--- src/rtl/usb_rx_pkg.sv ---
// Shared types and constants for the USB full-speed receive controller.
// Optional build macro: USB_RX_STUFF_ERR_EN (bit-stuffing violation detection).
package usb_rx_pkg;

  typedef enum logic [3:0] {
    StIdle,
    StSync,
    StChkSync,
    StRxByte,
    StStore,
    StEopWait,
    StErrDrain,
    StErrEopWait,
    StErrIdle
  } rx_state_e;

  localparam logic [7:0] SyncByteDefault = 8'h80;

  // Longest run of samples without a line transition before the stream is illegal.
  localparam logic [2:0] StuffLimit = 3'd7;

  // States in which a packet is considered in flight.
  function automatic logic rx_state_rcving(input rx_state_e st);
    return (st == StSync) || (st == StChkSync) || (st == StRxByte) || (st == StStore) ||
           (st == StEopWait) || (st == StErrDrain) || (st == StErrEopWait);
  endfunction

  // States that report a receive error.
  function automatic logic rx_state_err(input rx_state_e st);
    return (st == StErrDrain) || (st == StErrEopWait) || (st == StErrIdle);
  endfunction

  // States in which the bit timer advances and resynchronises on edges.
  function automatic logic rx_state_timer_en(input rx_state_e st);
    return (st == StSync) || (st == StRxByte) || (st == StStore) || (st == StErrDrain);
  endfunction

endpackage

--- src/rtl/usb_rx_timer.sv ---
// Bit timer for the USB receiver: per-bit clock counter resynchronised on line
// edges, the bit-sample strobe, the bit-within-byte counter and the byte pulse.
module usb_rx_timer #(
  parameter int unsigned CLKS_PER_BIT = 8,
  parameter int unsigned SAMPLE_POINT = 2
) (
  input  logic       clk,
  input  logic       n_rst,
  input  logic       d_edge,
  input  logic       timer_en,
  input  logic       load_en,
  input  logic       bit_clr,
  output logic       shift_enable,
  output logic       byte_received,
  output logic [2:0] bit_cnt
);

  localparam int unsigned CntW = (CLKS_PER_BIT > 1) ? $clog2(CLKS_PER_BIT) : 1;

  logic [CntW-1:0] clk_cnt_q;
  logic [2:0]      bit_cnt_q;
  logic            byte_received_q;

  // An edge never coincides with a sample: the edge restarts the bit period.
  assign shift_enable  = timer_en && (clk_cnt_q == CntW'(SAMPLE_POINT)) && !d_edge;
  assign byte_received = byte_received_q;
  assign bit_cnt       = bit_cnt_q;

  // Clock-within-bit counter: restart on an edge, otherwise wrap per bit period.
  always_ff @(posedge clk or negedge n_rst) begin
    if (!n_rst) begin
      clk_cnt_q <= '0;
    end else if (d_edge && load_en) begin
      clk_cnt_q <= '0;
    end else if (timer_en) begin
      if (clk_cnt_q == CntW'(CLKS_PER_BIT - 1)) begin
        clk_cnt_q <= '0;
      end else begin
        clk_cnt_q <= clk_cnt_q + CntW'(1);
      end
    end
  end

  // Bit-within-byte counter and the byte-complete pulse one cycle after the 8th sample.
  always_ff @(posedge clk or negedge n_rst) begin
    if (!n_rst) begin
      bit_cnt_q       <= 3'd0;
      byte_received_q <= 1'b0;
    end else begin
      byte_received_q <= shift_enable && (bit_cnt_q == 3'd7);
      if (bit_clr) begin
        bit_cnt_q <= 3'd0;
      end else if (shift_enable) begin
        bit_cnt_q <= bit_cnt_q + 3'd1;
      end
    end
  end

endmodule

--- src/rtl/usb_rx_ctrl.sv ---
// USB full-speed receive control: sequences SYNC check, data bytes and EOP,
// strobes completed bytes into the RX FIFO and flags receive errors.
// Optional build macro: USB_RX_STUFF_ERR_EN adds a bit-stuffing violation check
// that forces the error path after too many samples without a line edge.
module usb_rx_ctrl
  import usb_rx_pkg::*;
#(
  parameter int unsigned CLKS_PER_BIT = 8,
  parameter int unsigned SAMPLE_POINT = 2,
  parameter logic [7:0]  SYNC_BYTE    = SyncByteDefault
) (
  input  logic       clk,
  input  logic       n_rst,
  input  logic       d_edge,
  input  logic       eop,
  input  logic [7:0] rcv_data,
  output logic       shift_enable,
  output logic       byte_received,
  output logic       rcving,
  output logic       w_enable,
  output logic       r_error
);

  rx_state_e  state_q, state_d;
  logic       timer_en;
  logic       load_en;
  logic       bit_clr;
  logic [2:0] bit_cnt;

  assign timer_en = rx_state_timer_en(state_q);
  // Idle also listens for the first edge so the new packet starts bit-aligned.
  assign load_en  = timer_en || (state_q == StIdle);
  // Any edge that launches a new SYNC field restarts byte framing.
  assign bit_clr  = d_edge && ((state_q == StIdle) || (state_q == StErrIdle));

  usb_rx_timer #(
    .CLKS_PER_BIT (CLKS_PER_BIT),
    .SAMPLE_POINT (SAMPLE_POINT)
  ) u_timer (
    .clk           (clk),
    .n_rst         (n_rst),
    .d_edge        (d_edge),
    .timer_en      (timer_en),
    .load_en       (load_en),
    .bit_clr       (bit_clr),
    .shift_enable  (shift_enable),
    .byte_received (byte_received),
    .bit_cnt       (bit_cnt)
  );

`ifdef USB_RX_STUFF_ERR_EN
  logic [2:0] stuff_cnt_q;
  logic       stuff_hit;

  assign stuff_hit = (stuff_cnt_q == StuffLimit);

  // Samples since the last line edge, saturating at the stuffing limit.
  always_ff @(posedge clk or negedge n_rst) begin
    if (!n_rst) begin
      stuff_cnt_q <= 3'd0;
    end else if (d_edge) begin
      stuff_cnt_q <= 3'd0;
    end else if (shift_enable && !stuff_hit) begin
      stuff_cnt_q <= stuff_cnt_q + 3'd1;
    end
  end
`endif

  // Next-state decode for packet sequencing.
  always_comb begin
    state_d = state_q;
    unique case (state_q)
      StIdle: begin
        if (d_edge) state_d = StSync;
      end
      StSync: begin
        if (byte_received)           state_d = StChkSync;
        else if (shift_enable && eop) state_d = StErrEopWait;
      end
      StChkSync: begin
        state_d = (rcv_data == SYNC_BYTE) ? StRxByte : StErrDrain;
      end
      StRxByte: begin
        if (byte_received) begin
          state_d = StStore;
        end else if (shift_enable && eop) begin
          // EOP is only clean on a byte boundary; mid-byte it truncates data.
          state_d = (bit_cnt == 3'd0) ? StEopWait : StErrEopWait;
        end
      end
      StStore: begin
        state_d = StRxByte;
      end
      StEopWait: begin
        if (d_edge) state_d = StIdle;
      end
      StErrDrain: begin
        if (shift_enable && eop) state_d = StErrEopWait;
      end
      StErrEopWait: begin
        if (d_edge) state_d = StErrIdle;
      end
      StErrIdle: begin
        if (d_edge) state_d = StSync;
      end
      default: begin
        state_d = StIdle;
      end
    endcase
`ifdef USB_RX_STUFF_ERR_EN
    if (stuff_hit && ((state_q == StRxByte) || (state_q == StStore))) begin
      state_d = StErrDrain;
    end
`endif
  end

  // State register with Moore outputs registered alongside it.
  always_ff @(posedge clk or negedge n_rst) begin
    if (!n_rst) begin
      state_q  <= StIdle;
      rcving   <= 1'b0;
      r_error  <= 1'b0;
      w_enable <= 1'b0;
    end else begin
      state_q  <= state_d;
      rcving   <= rx_state_rcving(state_d);
      r_error  <= rx_state_err(state_d);
      w_enable <= (state_d == StStore);
    end
  end

endmodule
--- config.mk ---
export PLATFORM = asap7
export DESIGN_NAME = usb_rx_ctrl
export DESIGN_NICKNAME = d
export VERILOG_FILES = /design/src/rtl/usb_rx_pkg.sv /design/src/rtl/usb_rx_timer.sv /design/src/rtl/usb_rx_ctrl.sv
export SDC_FILE = /design/constraint.sdc
export NUM_CORES = 1
export LEC_CHECK = 0
export ABC_CLOCK_PERIOD_IN_PS = 190
export BUFFER_PORTS_ARGS = -buffer_cell BUFx2_ASAP7_75t_R
export CAP_MARGIN = 5
export CORE_ASPECT_RATIO = 1.2
export CORE_UTILIZATION = 50
export CORNER = BC
export CTS_CLUSTER_DIAMETER = 40
export DETAILED_ROUTE_END_ITERATION = 6
export GPL_TIMING_DRIVEN = 0
export PLACE_DENSITY_LB_ADDON = 0.08
export REMOVE_ABC_BUFFERS = 1
export SLEW_MARGIN = 20
export SYNTH_ARGS = -nofsm -noshare
export SYNTH_HDL_FRONTEND = slang
export SYNTH_SLANG_ARGS = --single-unit
--- constraint.sdc ---
# times in ps, capacitances in fF
create_clock -name clk -period 190 [get_ports clk]
set_input_delay 19 -clock clk [delete_from_list [all_inputs] [get_ports clk]]
set_output_delay 19 -clock clk [all_outputs]
set_load 10 [all_outputs]
==> results.cfg, run 1 <==
[final_layout]
area_delta_synth_final_pct = 27.39
drive_above_1_share_pct = 38.35
fin_util_pct = 66.51
antennaDiodeCount = 0
nets = 146

[detailed_routing]
viasPerCell = 5.630
vias = 974
dr.pass1.iters = 3
ant_nets = 0
wirelength_um = 242
routedWlPerCell_um = 1.399
drt_iter0_drc = 26
drc = 0

[critical_path]
crit_type = flop to flop
worst_path_dominant_cell_family = simple AND/OR/NAND/NOR gates
worstPathMaxFanout = 9
cp_slowest_cell = DFFASRHQNx1
slowest_delay_ps = 51
critPathBufInv = 1
cp-end-kind = flop
critical_path.cell_chain = BUFx3 -> NOR2x1 -> AO32x1 -> OR2x2 -> OA22x2 -> OR3x2
crit_arrival_ps = 215
cp.required_ps = 219
startpoint_type = flop

[power]
power_density_nw_per_um2 = 43520
intPower_mw = 0.4233
leakage_nw = 8.508
clkPwrFrac_pct = 11.6
seqPwrFrac_pct = 25.5
ir_drop_mv = 14.60
p_sw_mw = 0.3026
comb_power_share_pct = 63.0
switching_share_pct = 41.68

[global_route]
grt_max_degree = 15
grt_usage_pct = 6.325
first_global_vias = 933
grt_pass1_wl_um = 403
grt.overflow.total = 0

[synth]
synthCells = 98
synthSimpleGateAreaFrac_pct = 26.73
ys_ff_latch = 14
synth_comb_area_leader = simple AND/OR/NAND/NOR gates
synthAdderAreaFrac_pct = 0
ys_warn_count = 1
syn-cell-area_um2 = 13.09
async_reset_ff_share_pct = 100.0
avgSynthCellArea_um2 = 0.1336
synth_ff_type = DFFASRHQNx1
ys_types = 32
synth_compound_area_share_pct = 16.48
synth-seq-area-share_pct = 40.53
synth_xor_area_share_pct = 6.236

[sta]
fin_tns_setup_ps = 0
relSlewSlack_pct = 86.06
finalClockSkew_ps = 2.291
fin_crit_sh_pct = 98.30
worst_pin_slew_ps = 44.61
max_freq_mhz = 5354
period_needed_ps = 186.8
hold_viol_final = 0
slew_viol_final = 0
fin_hold_ws_ps = 0.9529
timing.final.setup_violations = 0

[cts]
clock_sinks = 14
clockBufferDepth = 2
worstSkewPairLatency_ps = 32
cts_root_buf = BUFx2
htree_num_levels = 1
cts_buffers = 3
cts_tree = built
clk_pin_slew_worst_paths_ps = 20

[die]
rows = 20
core_area_um2 = 25.08
fp.dieW_um = 6.671
die_h_um = 7.605
pin_count = 17
die_area_um2 = 50.73
start_util_pct = 52.21

[flow_run]
drv_cap = 0

[place]
hpwlAfterDp_um = 177.1
routabilityCongestion = 0.4932
io_buffers = 16

[status]
status = completed

[worst_hold_path]
hold_class = input pin to asynchronous set/reset pin
-- per-layer routing --
layer	vias up	global-route usage [%]	wire length [µm]
M2	516	12.46	79
M7	-	0	0
M3	63	14.06	133
M1	386	-	-
M5	0	1.824	5
M6	0	0	0
M4	9	2.314	24
-- layout by cell type (no fill, tap or decap), drive strengths merged, types with 2 or more instances in the layout --
master	Yosys	layout
BUF	6	28
INV	16	16
DFFASRHQN	14	14
TIEHI	1	14
AND2	10	10
NAND2	7	7
AND3	5	5
NOR2	4	4
AO32	4	4
AO21	4	4
OR4	3	3
XNOR2	3	3
OR3	3	3
AND4	2	2
AND5	2	2
OA21	2	2
XOR2	2	2
-- worst register-to-register path, stage by stage, from the launching register on --
cell and delay (ps):
DFFASRHQNx1 51, BUFx3 24, NOR2x1 16, AO32x1 28
OR2x2 17, OA22x2 23, OR3x2 25
-- cell type report --
type | instances | area (µm²)
repair buffers | 24 | 1.954
tie cells | 14 | 0.6124
clock buffers | 4 | 0.3937
multi-input cells | 61 | 6.532
well taps | 40 | 1.166
inverters | 16 | 0.7144
flip-flops and latches | 14 | 5.307
fillers | 153 | 8.398
-- flip-flops by register name (all words and copies together), names as in the netlist --
name and flops:
u_timer.byte_received 1, w_enable 1, r_error 1, u_timer.clk_cnt_q 3, rcving 1, u_timer.bit_cnt 3
state_q 4
-- repair_timing --
action / 4_1_cts / 5_1_grt
hold buffers: 1 / 0
endpoints found under the hold margin: 14 / 0
setup endpoints to repair: 7 / 4
setup buffers: 4 / 3
resized for setup: 2 / 2
-- power groups by stage --
stage,combinational [mW],clock [mW],sequential [mW]
final,0.457,0.0839,0.185
after global routing,0.476,0.0865,0.188
after CTS,0.420,0.0847,0.197
after detailed placement,0.374,0,0.219
after global placement,0.371,0,0.219
after floorplan,0.332,0,0.211
-- worst paths after layout --
| check | startpoint | endpoint | slack, ps | cells past startpoint |
|---|---|---|---|---|
| worst max-delay path | state_q[2]$_DFF_PN0_ | rcving$_DFF_PN0_ | 3 | 6 |
| worst min-delay path | n_rst | state_q[2]$_DFF_PN0_ | 1 | 2 |
| worst max register to register | state_q[2]$_DFF_PN0_ | rcving$_DFF_PN0_ | 3 | 6 |
| worst min register to register | u_timer.bit_cnt[2]$_DFFE_PN0P_ | u_timer.byte_received$_DFF_PN0_ | 44 | 1 |
| max in group asynchronous | n_rst | state_q[3]$_DFF_PN0_ | 179 | 2 |
| min in group clk | d_edge | u_timer.bit_cnt[1]$_DFFE_PN0P_ | 12 | 3 |
-- metrics by stage --
| step | area (µm²) | total power, mW | setup WS, ps | instances |
|---|---|---|---|---|
| 2_1_floorplan | 13.09 | 0.5431 | -21.82 | 105 |
| 3_3_place_gp | 15.43 | 0.5900 | -12.96 | 161 |
| 3_5_place_dp | 15.43 | 0.5933 | -14.12 | 161 |
| 4_1_cts | 16.32 | 0.7017 | 2.887 | 170 |
| 5_1_grt | 16.68 | 0.7496 | -0.3636 | 173 |
| 6_report | 16.68 | 0.7259 | 3.222 | 173 |
-- kinds of logic after synthesis --
group,after synthesis
XOR/XNOR,5
AO/OA/AOI/OAI,18
buffers and inverters,22
other,1
AND/OR/NAND/NOR,38
flip-flops,14
-- cells in the mapped netlist, drive strengths merged (3+ instances only) --
| cell | count | share of area (%) |
|---|---|---|
| BUF | 6 | 4.3 |
| OR4 | 3 | 2.3 |
| AND3 | 5 | 3.3 |
| OR3 | 3 | 2.1 |
| AND2 | 10 | 6.7 |
| AO21 | 4 | 2.7 |
| NOR2 | 4 | 2.7 |
| XNOR2 | 3 | 3.7 |
| DFFASRHQN | 14 | 41 |
| AO32 | 4 | 3.6 |
| INV | 16 | 5.3 |
| NAND2 | 7 | 4.7 |
(Power assumes the default switching activity.)
==> inputs of run 2 (changes only) <==
--- a/config.mk
+++ b/config.mk
@@ -17,4 +17,5 @@
 export PLACE_DENSITY_LB_ADDON = 0.08
 export REMOVE_ABC_BUFFERS = 1
+export SETUP_SLACK_MARGIN = 15.0
 export SLEW_MARGIN = 20
 export SYNTH_ARGS = -nofsm -noshare
==> constraint.sdc (replaced) <==
# times in ps, capacitances in fF
create_clock -name clk -period 190 [get_ports clk]
set_input_delay 19 -clock clk [delete_from_list [all_inputs] [get_ports clk]]
set_output_delay 19 -clock clk [all_outputs]
set_load 2 [all_outputs]
==> results.cfg, run 2 (synthesis gave the netlist of run 1 again) <==
[status]
status = completed

[final_layout]
regMostFlops = state_q
design_area_um2 = 17.70
mostFrequentLayoutCell = BUFx2
antennaDiodeCount = 0
fin_util_pct = 70.58
nets = 154
area_delta_synth_final_pct = 35.19
drive_above_1_share_pct = 43.26
layout_common_cells = BUFx2, INVx1, BUFx3, DFFASRHQNx1, TIEHIx1
largest_register_ffs = 4

[detailed_routing]
dr.pass1.iters = 5
wirelength_um = 262
routedWlPerCell_um = 1.448
vias = 1022
drt_iter0_drc = 19
drc = 0
ant_nets = 0
viasPerCell = 5.646

[sta]
fin_crit_sh_pct = 95.51
period_needed_ps = 181.5
slew_viol_final = 0
max_freq_mhz = 5510
relSlewSlack_pct = 86.01
rsz0062_at_grt = yes
hold_viol_final = 0
finalClockSkew_ps = 1.922
worst_pin_slew_ps = 44.77
timing.final.setup_violations = 0
fin_ws_ps = 8.526

[critical_path]
crit_type = flop to flop
crit_arrival_ps = 212
startpoint_type = flop
cp-end-kind = flop
slowest_delay_ps = 55
cp.required_ps = 220
cp_slowest_cell = DFFASRHQNx1
worstPathMaxFanout = 4
critical_path.cell_chain = BUFx3 -> BUFx6f -> AND2x4 -> AO32x1 -> AO221x1 -> OR3x2

[die]
pin_count = 17
fp.dieW_um = 6.671
die_h_um = 7.605
start_util_pct = 52.21
die_area_um2 = 50.73
rows = 20
core_area_um2 = 25.08

[flow_run]
drv_cap = 0

[worst_hold_path]
hold_class = input pin to asynchronous set/reset pin

[cts]
cts_buffers = 3
worstSkewPairLatency_ps = 32
cts_root_buf = BUFx2
cts_tree = built
clk_pin_slew_worst_paths_ps = 20
htree_num_levels = 1
clockBufferDepth = 2
clock_sinks = 14

[global_route]
grt_pass1_wl_um = 442
grt.overflow.total = 0
first_global_vias = 986
grt_max_degree = 15
grt_usage_pct = 7.009

[power]
leakage_nw = 9.730
ir_drop_mv = 14.46
p_total_mw = 0.7604
power_density_nw_per_um2 = 42960

[place]
place_area_um2 = 15.43
place_ws_ps = -14.12
hpwlAfterDp_um = 177.1
io_buffers = 16
routabilityCongestion = 0.4932
-- run 2: cell types whose count changed in the layout (fill, tap and decap cells not counted), sizes merged --
cell / previous run / this run
BUF: 28 / 36
-- run 2: final timing paths --
check / cells past startpoint / from / endpoint / slack, ps
max: 6 / state_q[0]$_DFF_PN0_ / rcving$_DFF_PN0_ / 9
min: 2 / n_rst / state_q[0]$_DFF_PN0_ / 1
max reg2reg: 6 / state_q[0]$_DFF_PN0_ / rcving$_DFF_PN0_ / 9
min reg2reg: 1 / u_timer.bit_cnt[2]$_DFFE_PN0P_ / u_timer.byte_received$_DFF_PN0_ / 44
max in group asynchronous: 2 / n_rst / u_timer.clk_cnt_q[1]$_DFFE_PN0P_ / 179
min in group clk: 3 / d_edge / u_timer.bit_cnt[1]$_DFFE_PN0P_ / 13
-- run 2: stage by stage --
| step | instances | setup TNS (ps) | hold WS [ps] |
|---|---|---|---|
| CTS | 180 | 0 | 0.2684 |
| finish | 181 | 0 | 1.366 |
| floorplan | 105 | -3.655 | 2.097 |
| detailed placement | 161 | -28.51 | 23.75 |
| global route | 181 | 0 | 1.230 |
| global placement | 161 | -23.32 | 23.49 |
-- run 2: power breakdown --
part / internal (mW) / leakage [nW] / switching [mW]
combinational: 0.272 / 7.93 / 0.221
sequential: 0.153 / 1.51 / 0.0315
clock: 0.0449 / 0.283 / 0.0381
total: 0.470 / 9.73 / 0.290
-- run 2: worst max-delay path, delay by kind of cell (launching register included) --
family	cells	cell delay, ps
buf+inv	2	35
flops	1	55
compound gates	2	50
simple gates	2	38
-- run 2: per-layer routing --
| metal | vias to the layer above | wire length (µm) | GRT usage (%) | part of all wire, % |
|---|---|---|---|---|
| M5 | 0 | 8 | 2.322 | 3.1 |
| M1 | 402 | - | - | - |
| M2 | 549 | 84 | 13.71 | 32 |
| M3 | 60 | 145 | 15.55 | 55 |
| M7 | - | 0 | 0 | 0 |
| M6 | 0 | 0 | 0 | 0 |
| M4 | 11 | 23 | 2.399 | 8.8 |
-- run 2: layout make-up --
class | count | area (µm²)
Fill cell | 152 | 7.377
Multi-Input combinational cell | 61 | 6.823
Sequential cell | 14 | 5.307
Timing Repair Buffer | 32 | 2.683
Tap cell | 40 | 1.166
Inverter | 16 | 0.7144
Tie cell | 14 | 0.6124
Clock buffer | 4 | 0.3937
-- run 2: timing repair --
action	in CTS	in global routing
resized for setup	8	1
hold buffers	1	0
setup buffers	14	1
endpoints found under the setup margin	12	6
pin swaps	7	1
endpoints found under the hold margin	14	0
==> inputs of run 3 (changes only) <==
Settings changed: PLACE_DENSITY set to 0.81, PLACE_DENSITY_LB_ADDON 0.08 to unset.
==> results.cfg, run 3 (synthesis gave the netlist of run 1 again) <==
[power]
ir_drop_mv = 15.95
leakage_nw = 9.877
p_total_mw = 0.7526
power_density_nw_per_um2 = 42270

[die]
die_h_um = 7.605
rows = 20
core_area_um2 = 25.08
start_util_pct = 52.21
fp.dieW_um = 6.671
pin_count = 17
die_area_um2 = 50.73

[final_layout]
layout_common_cells = BUFx2, INVx1, BUFx3, DFFASRHQNx1, TIEHIx1
area_delta_synth_final_pct = 35.97
regMostFlops = state_q
mostFrequentLayoutCell = BUFx2
nets = 157
multi_input_area_um2 = 6.663
regArea_um2 = 5.307
design_area_um2 = 17.80
num-fill-cells = 135
antennaDiodeCount = 0
drive_above_1_share_pct = 44.06
largest_register_ffs = 4

[critical_path]
worstPathMaxFanout = 5
crit_arrival_ps = 199
startpoint_type = flop
cp-end-kind = flop
crit_type = flop to flop
cp.required_ps = 208

[sta]
fin_hold_ws_ps = 2.633
worst_pin_slew_ps = 45.03
relSlewSlack_pct = 85.93
max_freq_mhz = 5534
rsz0062_at_grt = yes
finalClockSkew_ps = 1.610
slew_viol_final = 0
timing.final.setup_violations = 0
hold_viol_final = 0
period_needed_ps = 180.7
fin_crit_sh_pct = 95.10

[cts]
cts_buffers = 3
htree_num_levels = 1
cts_root_buf = BUFx2
clock_sinks = 14
clockBufferDepth = 2
worstSkewPairLatency_ps = 30
cts_tree = built
clk_pin_slew_worst_paths_ps = 18

[status]
status = completed

[global_route]
grt.overflow.total = 0
first_global_vias = 1004
grt_usage_pct = 6.443
grt_max_degree = 15
grt_pass1_wl_um = 417

[place]
hpwlAfterDp_um = 176.9
io_buffers = 16
place_area_um2 = 15.43
routabilityCongestion = 0.4902

[flow_run]
drv_cap = 0

[detailed_routing]
wirelength_um = 257
route.m4.wl_um = 22
m3_length_um = 148
drt_iter0_drc = 21
routedWlPerCell_um = 1.404
ant_nets = 0
viasPerCell = 5.607
m2_length_um = 75
vias = 1026
dr.pass1.iters = 3
drc = 0

[worst_hold_path]
hold_class = input pin to asynchronous set/reset pin
run 3: worst paths after layout:
path | startpoint | cells past startpoint | to | slack, ps
worst max-delay path | u_timer.clk_cnt_q[0]$_DFFE_PN0P_ | 5 | u_timer.bit_cnt[2]$_DFFE_PN0P_ | 9
worst min-delay path | n_rst | 2 | r_error$_DFF_PN0_ | 3
worst max register to register | u_timer.clk_cnt_q[0]$_DFFE_PN0P_ | 5 | u_timer.bit_cnt[2]$_DFFE_PN0P_ | 9
worst min register to register | u_timer.bit_cnt[2]$_DFFE_PN0P_ | 1 | u_timer.byte_received$_DFF_PN0_ | 46
max in group asynchronous | n_rst | 2 | u_timer.bit_cnt[1]$_DFFE_PN0P_ | 178
min in group clk | d_edge | 3 | u_timer.bit_cnt[1]$_DFFE_PN0P_ | 14
run 3: routing by layer:
layer  GRT usage, %  part of all wire, %
M2            11.69                   29
M3            15.24                   58
M4            1.628                  8.6
M5            2.405                  3.9
M6                0                    0
M7                0                    0
run 3: layout make-up:
type                            count  share of cell area, %
Inverter                           16                  4.013
Sequential cell                    14                  29.81
Multi-Input combinational cell     61                  37.43
Timing Repair Buffer               35                  17.53
Tap cell                           40                  6.552
Clock buffer                        3                  1.228
Tie cell                           14                  3.440
run 3: metrics by stage:
stage                     cells  setup slack, ps  utilization [%]  TNS [ps]
final                       183            9.303            70.99         0
after global routing        183            5.043            70.99         0
after CTS                   179            7.954            68.55         0
after detailed placement    161           -12.91            61.51    -23.08
after global placement      161           -11.81            61.51    -17.62
after floorplan             105           -3.655                -    -3.655
run 3: timing repair:
action | in CTS | in global routing
setup buffers | 14 | 4
endpoints found under the hold margin | 14 | 0
resized for setup | 2 | 6
pin swaps | 6 | 6
hold buffers | 1 | 0
endpoints found under the setup margin | 12 | 7
run 3: critical path: stages, from the launching register on:
cell,delay [ps]
DFFASRHQNx1,52
INVx1,12
OR4x1,29
OR4x1,34
XOR2x2,27
AND2x2,14
run 3: where the power goes:
| part | switching [mW] | internal [mW] |
|---|---|---|
| registers | 0.0286 | 0.153 |
| logic | 0.226 | 0.289 |
| clock network | 0.0341 | 0.0215 |
